**src/rtl/id_pkg.sv**
```systemverilog
// Shared constants for the decode stage: MIPS opcode/funct encodings,
// the nop word, instruction field positions and a sign-extend helper.
package id_pkg;

    localparam logic [5:0] OP_RTYPE = 6'b000000;
    localparam logic [5:0] OP_BEQ   = 6'b000100;
    localparam logic [5:0] OP_J     = 6'b000010;
    localparam logic [5:0] OP_JAL   = 6'b000011;
    localparam logic [5:0] FN_JR    = 6'b001000;

    localparam logic [31:0] NOP = 32'h0;

    // Instruction field positions
    localparam int OP_HI  = 31;
    localparam int OP_LO  = 26;
    localparam int RS_HI  = 25;
    localparam int RS_LO  = 21;
    localparam int RT_HI  = 20;
    localparam int RT_LO  = 16;
    localparam int IMM_HI = 15;
    localparam int IMM_LO = 0;
    localparam int FN_HI  = 5;
    localparam int FN_LO  = 0;

    function automatic logic [31:0] sext16(input logic [15:0] v);
        return {{16{v[15]}}, v};
    endfunction

endpackage

```
**src/rtl/id_stage_if.sv**
```systemverilog
// Bus between fetch, write-back and the decode stage.
// master: the surrounding pipeline (drives fetch/wb/hazard inputs).
// slave:  id_stage.
interface id_stage_if #(
    parameter int PC_W = 10
);
    logic [31:0]     if_instr;
    logic [PC_W-1:0] if_pc;
    logic            stall;
    logic            flush;
    logic            wb_we;
    logic [4:0]      wb_addr;
    logic [31:0]     wb_data;
    logic [31:0]     id_instr;
    logic [PC_W-1:0] id_pc;
    logic [31:0]     rs_data;
    logic [31:0]     rt_data;
    logic [31:0]     imm_ext;
    logic            pc_branch;
    logic            pc_jump;
    logic            reg_to_pc;
    logic [31:0]     reg_topc_val;

    modport master (
        output if_instr, if_pc, stall, flush, wb_we, wb_addr, wb_data,
        input  id_instr, id_pc, rs_data, rt_data, imm_ext,
               pc_branch, pc_jump, reg_to_pc, reg_topc_val
    );

    modport slave (
        input  if_instr, if_pc, stall, flush, wb_we, wb_addr, wb_data,
        output id_instr, id_pc, rs_data, rt_data, imm_ext,
               pc_branch, pc_jump, reg_to_pc, reg_topc_val
    );
endinterface

```
**src/rtl/id_stage_grf.sv**
```systemverilog
// General register file: two combinational read ports, one write port,
// synchronous clear, register 0 hardwired to zero.
// Optional macro ID_WB_BYPASS_EN: same-cycle write-through to the read ports.
module grf #(
    parameter int REG_CNT = 32
) (
    input  logic        clk,
    input  logic        reset,
    input  logic        we,
    input  logic [4:0]  waddr,
    input  logic [31:0] wdata,
    input  logic [4:0]  ra1,
    input  logic [4:0]  ra2,
    output logic [31:0] rd1,
    output logic [31:0] rd2
);

    logic [REG_CNT-1:0][31:0] regs;
    logic                     wr_ok;

    // A write is real only for a nonzero target; reset takes precedence.
    assign wr_ok = we && (waddr != 5'd0);

    // Storage: clear on reset, otherwise commit write-back.
    always_ff @(posedge clk) begin
        if (reset) begin
            regs <= '0;
        end else if (wr_ok) begin
            regs[waddr] <= wdata;
        end
    end

`ifdef ID_WB_BYPASS_EN
    // Read ports with write-through so a dependent instruction in ID sees
    // the value being written this cycle.
    always_comb begin
        rd1 = (ra1 == 5'd0) ? 32'h0 : regs[ra1];
        rd2 = (ra2 == 5'd0) ? 32'h0 : regs[ra2];
        if (!reset && wr_ok && (waddr == ra1)) rd1 = wdata;
        if (!reset && wr_ok && (waddr == ra2)) rd2 = wdata;
    end
`else
    // Read ports return stored values only; a new value appears after the
    // write edge.
    always_comb begin
        rd1 = (ra1 == 5'd0) ? 32'h0 : regs[ra1];
        rd2 = (ra2 == 5'd0) ? 32'h0 : regs[ra2];
    end
`endif

endmodule

```
**src/rtl/id_stage.sv**
```systemverilog
// Decode stage: IF/ID register (reset > flush > stall > load), GRF reads,
// immediate extension and early resolution of beq/j/jal/jr.
// Optional macro ID_WB_BYPASS_EN enables GRF write-through (see grf).
module id_stage
    import id_pkg::*;
#(
    parameter int              PC_W     = 10,
    parameter logic [PC_W-1:0] RESET_PC = '0,
    parameter int              REG_CNT  = 32
) (
    input  logic      clk,
    input  logic      reset,
    id_stage_if.slave bus
);

    logic [31:0]     instr;
    logic [PC_W-1:0] pc;
    logic [31:0]     rs_val;
    logic [31:0]     rt_val;
    logic [5:0]      opcode;
    logic [5:0]      funct;
    logic            br_taken;
    logic            jump;
    logic            jr;

    // IF/ID pipeline register; flush beats stall, flush keeps the PC.
    always_ff @(posedge clk) begin
        if (reset) begin
            instr <= NOP;
            pc    <= RESET_PC;
        end else if (bus.flush) begin
            instr <= NOP;
        end else if (!bus.stall) begin
            instr <= bus.if_instr;
            pc    <= bus.if_pc;
        end
    end

    grf #(.REG_CNT(REG_CNT)) u_grf (
        .clk   (clk),
        .reset (reset),
        .we    (bus.wb_we),
        .waddr (bus.wb_addr),
        .wdata (bus.wb_data),
        .ra1   (instr[RS_HI:RS_LO]),
        .ra2   (instr[RT_HI:RT_LO]),
        .rd1   (rs_val),
        .rd2   (rt_val)
    );

    assign opcode = instr[OP_HI:OP_LO];
    assign funct  = instr[FN_HI:FN_LO];

    // Redirect decode; the nop and all other opcodes leave every flag low.
    always_comb begin
        br_taken = 1'b0;
        jump     = 1'b0;
        jr       = 1'b0;
        case (opcode)
            OP_BEQ:      br_taken = (rs_val == rt_val);
            OP_J,
            OP_JAL:      jump = 1'b1;
            OP_RTYPE:    jr = (funct == FN_JR);
            default:     ;
        endcase
    end

    assign bus.id_instr     = instr;
    assign bus.id_pc        = pc;
    assign bus.rs_data      = rs_val;
    assign bus.rt_data      = rt_val;
    assign bus.imm_ext      = sext16(instr[IMM_HI:IMM_LO]);
    assign bus.pc_branch    = br_taken;
    assign bus.pc_jump      = jump;
    assign bus.reg_to_pc    = jr;
    assign bus.reg_topc_val = rs_val;

endmodule

```
**src/flat_wrapper.sv**
```systemverilog
// flat-port wrapper written by rule: the top's interface ports become plain ports
module id_stage_flat import id_pkg::*;
#(
    parameter int              PC_W     = 10,
    parameter logic [PC_W-1:0] RESET_PC = '0,
    parameter int              REG_CNT  = 32
)
  (clk, reset, bus_if_instr, bus_if_pc, bus_stall, bus_flush, bus_wb_we, bus_wb_addr, bus_wb_data, bus_id_instr, bus_id_pc, bus_rs_data, bus_rt_data, bus_imm_ext, bus_pc_branch, bus_pc_jump, bus_reg_to_pc, bus_reg_topc_val);
  id_stage_if #(.PC_W(PC_W)) bus_i ();
  input  logic clk;
  input  logic reset;
  input wire logic [$bits(bus_i.if_instr)-1:0] bus_if_instr;
  input wire logic [$bits(bus_i.if_pc)-1:0] bus_if_pc;
  input wire logic [$bits(bus_i.stall)-1:0] bus_stall;
  input wire logic [$bits(bus_i.flush)-1:0] bus_flush;
  input wire logic [$bits(bus_i.wb_we)-1:0] bus_wb_we;
  input wire logic [$bits(bus_i.wb_addr)-1:0] bus_wb_addr;
  input wire logic [$bits(bus_i.wb_data)-1:0] bus_wb_data;
  output wire logic [$bits(bus_i.id_instr)-1:0] bus_id_instr;
  output wire logic [$bits(bus_i.id_pc)-1:0] bus_id_pc;
  output wire logic [$bits(bus_i.rs_data)-1:0] bus_rs_data;
  output wire logic [$bits(bus_i.rt_data)-1:0] bus_rt_data;
  output wire logic [$bits(bus_i.imm_ext)-1:0] bus_imm_ext;
  output wire logic [$bits(bus_i.pc_branch)-1:0] bus_pc_branch;
  output wire logic [$bits(bus_i.pc_jump)-1:0] bus_pc_jump;
  output wire logic [$bits(bus_i.reg_to_pc)-1:0] bus_reg_to_pc;
  output wire logic [$bits(bus_i.reg_topc_val)-1:0] bus_reg_topc_val;
  assign bus_i.if_instr = bus_if_instr;
  assign bus_i.if_pc = bus_if_pc;
  assign bus_i.stall = bus_stall;
  assign bus_i.flush = bus_flush;
  assign bus_i.wb_we = bus_wb_we;
  assign bus_i.wb_addr = bus_wb_addr;
  assign bus_i.wb_data = bus_wb_data;
  assign bus_id_instr = bus_i.id_instr;
  assign bus_id_pc = bus_i.id_pc;
  assign bus_rs_data = bus_i.rs_data;
  assign bus_rt_data = bus_i.rt_data;
  assign bus_imm_ext = bus_i.imm_ext;
  assign bus_pc_branch = bus_i.pc_branch;
  assign bus_pc_jump = bus_i.pc_jump;
  assign bus_reg_to_pc = bus_i.reg_to_pc;
  assign bus_reg_topc_val = bus_i.reg_topc_val;
  id_stage #(.PC_W(PC_W), .RESET_PC(RESET_PC), .REG_CNT(REG_CNT)) u_core (.clk(clk), .reset(reset), .bus(bus_i));
endmodule
```
**config.mk**
```make
export PLATFORM = asap7
export DESIGN_NAME = id_stage_flat
export DESIGN_NICKNAME = d
export VERILOG_FILES = /design/src/rtl/id_pkg.sv /design/src/rtl/id_stage_if.sv /design/src/rtl/id_stage_grf.sv /design/src/rtl/id_stage.sv /design/src/flat_wrapper.sv
export SDC_FILE = /design/constraint.sdc
export NUM_CORES = 2
export LEC_CHECK = 0
export BUFFER_PORTS_ARGS = -buffer_cell BUFx2_ASAP7_75t_R
export CORE_MARGIN = 1
export CORE_UTILIZATION = 40
export CORNER = BC
export DETAILED_ROUTE_END_ITERATION = 8
export GPL_TIMING_DRIVEN = 0
export MAX_ROUTING_LAYER = M5
export PLACE_DENSITY = 0.68
export RECOVER_POWER = 100
export SETUP_SLACK_MARGIN = 20.0
export SYNTH_ARGS = -nofsm -noshare
export SYNTH_HDL_FRONTEND = slang
export SYNTH_SLANG_ARGS = --single-unit
```
**constraint.sdc**
```tcl
# times in ps, capacitances in fF
create_clock -name clk -period 620 [get_ports clk]
set_clock_uncertainty 5 [all_clocks]
set_input_delay 124 -clock clk [delete_from_list [all_inputs] [get_ports clk]]
set_output_delay 124 -clock clk [all_outputs]
set_load 3 [all_outputs]
```
==> key figures <==
Logic synthesis
  – Leading area contributor after synthesis: DFFHQNx1
  – Synth unique cells: 44
  – Main synth FF type: DFFHQNx1
  – Area of the mapped netlist: 902 um^2
  – Post-synthesis cell count: 7463
  – Top-area cell type share of the netlist area: 33.4%
  – Post-synth ARST share: 0%
  – Dominant cells by area after synthesis: DFFHQNx1, OA211x2, NAND2x1, AO21x1, BUFx2
  – Mapped Nets: 7547
  – Sequential cell area fraction in the yosys report: 33.4%
  – #FFs+latches synth: 1034
  – Synth Area per Inst: 0.121 um^2
  – Synth warn: 1

Worst setup path
  – Crit path kind: flop to primary output
  – CP startpoint: u_core.bus.id_instr[23]$_SDFFE_PP0N_
  – Crit-path slowest cell: AND4x2
  – CP Cell Sequence: BUFx2, BUFx2, BUFx2, NOR2x1, INVx2, OR5x1, NAND2x1, OAI21x1, AND4x2, AND4x1, AND4x2, BUFx6f
  – Max FO, Critical Path: 10
  – Worst R2R Path Depth: 5
  – Endpoint class of the critical path: primary output
  – R2r endpoint: u_core.bus.id_instr[19]$_SDFFE_PP0N_
  – R2R setup slack: 349 ps
  – CP arrival: 529 ps
  – Worst path max stage delay: 50 ps
  – Most used cell, CP: BUFx2
  – Critical R2R Launch: u_core.bus.id_instr[19]$_SDFFE_PP0N_
  – Worst setup endpoint: bus_pc_branch
  – CP startpoint kind: flop
  – Worst Path Required: 491 ps

Clocking
  – Worst-path clk slew: 16 ps
  – CTS root buf: BUFx16f
  – Total CTS buffers: 55
  – Bufs on Longest Clock Path: 3
  – CTS tree: built
  – H-tree depth: 2
  – Clock Latency Late Sink: 89 ps
  – Clk sink count: 1034

Power and ir drop
  – P per Cell Area: 6340 mW/mm^2
  – Pleak: 774 nW
  – Max VDD drop: 3.59 mV
  – Pwr Total: 0.00639 W

Route
  – Via density: 12.1
  – Drt first pass iters: 9
  – DRC Markers: 0
  – WL final: 60200 um
  – Initial detailed-routing violation count: 5215
  – Final ANT Viol Nets: 0
  – Via count: 102000
  – Drt wl/cell: 7.13 um

Layout
  – Synth-to-Final Area Change: 11.6%
  – Commonest non-fill, non-tap cell in the layout: OA211x2
  – Number of diodes: 0
  – Post-layout nets: 8042
  – Non-filler instance count after layout: 8438
  – Post-route cell area: 0.00101 mm^2
  – Commonest cells after routing, fill and taps aside: OA211x2, NAND2x1, DFFHQNx1
  – Ratio of cells with drive above 1 in the final layout: 46.3%

Timing
  – Fin crit share: 106%
  – Crit path time final: 658 ps
  – Hold Fails Final Rpt: 0
  – # setup viols final: 1
  – Setup repair after global routing missed its margin: yes
  – Slew headroom: 55.0%
  – Worst slew pin tran: 144 ps
  – Max-slew violation count: 0
  – PnR worst setup slack: -37.7 ps
  – Peak Freq: 1520 MHz

Min path
  – HP Class: primary input to flop
  – Hold path depth: 2

Floorplanning
  – FP Rows: 175
  – Core box area: 0.00224 mm^2
  – Initial Util: 40.2%
  – Die area: 0.00245 mm^2
  – I/O Pins: 257
  – Die extent in x: 49.5 um
  – Die H: 49.5 um

Placement
  – Placed instance area: 934 um^2
  – DP HPWL: 43500 um
  – Placed insts: 8155
  – IO buf count: 254
  – Final RePlAce weighted congestion: 1.02

Run
  – Maxcap violations: 0

Global routing
  – Largest net degree at the start of global routing: 27
  – First-pass GRT wire length: 72000 um
  – Vias in the first global route: 73700
  – Gr ovfl total: 0
  – Global Route Usage Sum: 35.8%

Run status
  – Failing checks: negative setup slack
  – Status: finished with violations
==> final cells by class <==
class | count | area, um^2
sequential | 1034 | 302
inverter | 602 | 26.6
buffer | 927 | 93.4
multi-input combinational | 4899 | 503
timing repair buffer | 438 | 36.8
clock buffer | 76 | 28.7
fill | 11200 | 1240
tap | 438 | 12.8
clock inverter | 23 | 4.48
timing repair inverter | 1 | 0.0875
==> flip-flops by register name, summed over array words and instances, names as in the netlist <==
| name | cells |
|---|---|
| u_core.u_grf.regs | 992 |
| u_core.bus.id_instr | 32 |
| u_core.bus.id_pc | 10 |
==> layer usage <==
metal  GRT usage, %  vias to the layer above  wire [um]
M1                -                    27300          -
M5             17.7                        0       7540
M4             26.5                     5609      15500
M6                -                        0          0
M7                -                        -          0
M3             45.4                    17200      22300
M2             49.1                    52100      14800
==> worst max-delay path, delay by kind of cell (launching register included) <==
kind	cells	cell delay [ps]
AOI/OAI and AO/OA	1	35
buffers and inverters	5	149
DFF	1	37
and+or+nand+nor	6	194
==> per-stage QoR <==
step	setup TNS [ps]	hold WS, ps	setup slack [ps]	util [%]
4_1_cts	-2.22	37.6	-2.22	44.4
5_1_grt	-6.99	45.8	-6.99	44.9
3_3_place_gp	0	51.5	7.98	41.6
3_5_place_dp	0	51.1	6.41	41.6
6_report	-37.7	46.9	-37.7	44.9
2_1_floorplan	0	50.5	163	-
==> how the worst min path moves through the flow <==
stage / from / to / slack, ps
finish: bus_if_instr[26] / u_core.bus.id_instr[26]$_SDFFE_PP0N_ / 47
global route: bus_if_instr[27] / u_core.bus.id_instr[27]$_SDFFE_PP0N_ / 46
CTS: bus_if_instr[26] / u_core.bus.id_instr[26]$_SDFFE_PP0N_ / 38
detailed placement: u_core.u_grf.regs[546]$_SDFFE_PP0P_ / u_core.u_grf.regs[546]$_SDFFE_PP0P_ / 51
global placement: u_core.u_grf.regs[633]$_SDFFE_PP0P_ / u_core.u_grf.regs[633]$_SDFFE_PP0P_ / 51
floorplan: u_core.bus.id_pc[0]$_SDFFE_PP0P_ / u_core.bus.id_pc[0]$_SDFFE_PP0P_ / 50
==> synthesized netlist by cell type, types with 3 or more instances <==
master,number
OA31x2,10
OA22x2,17
XNOR2x2,12
OAI21x1,24
AND2x2,221
BUFx12f,9
OA211x2,1758
AO221x1,49
AO22x1,16
OAI22x1,45
OA33x2,31
AO21x1,741
BUFx3,76
NOR2x1,83
DFFHQNx1,1034
AO33x2,7
AOI211x1,8
OR5x1,11
AND4x1,12
OA21x2,107
AOI221x1,21
NAND3x1,6
NAND2x1,1382
BUFx2,803
XNOR2x1,3
AOI22x1,19
INVx2,3
OR2x2,26
OR3x1,180
BUFx4f,13
AND3x1,42
OA221x2,3
AND5x1,5
BUFx6f,27
AO32x1,16
OR4x1,28
AOI21x1,9
INVx1,599
==> power by group <==
group	internal, W	switching, W
Clock	0.00143	0.00107
Sequential	0.00256	0.0000416
Combinational	0.000483	0.000803
Total	0.00447	0.00191
==> timing repair <==
action	CTS	global route
cloned	6	7
setup buffers	95	77
setup endpoints to repair	3	1
hold buffers	0	0
pin swaps	51	47
resized for setup	499	91
==> cells by family (layout without fill, tap and decap cells) <==
group                  Yosys count  after routing  synth area share, %
AO/OA/AOI/OAI                 2885           2885                 35.7
XOR/XNOR                        16             16                0.289
buffers and inverters         1530           2067                 11.0
flip-flops                    1034           1034                 33.4
AND/OR/NAND/NOR               1998           1998                 19.5
Power figures use the tool's default switching activity.
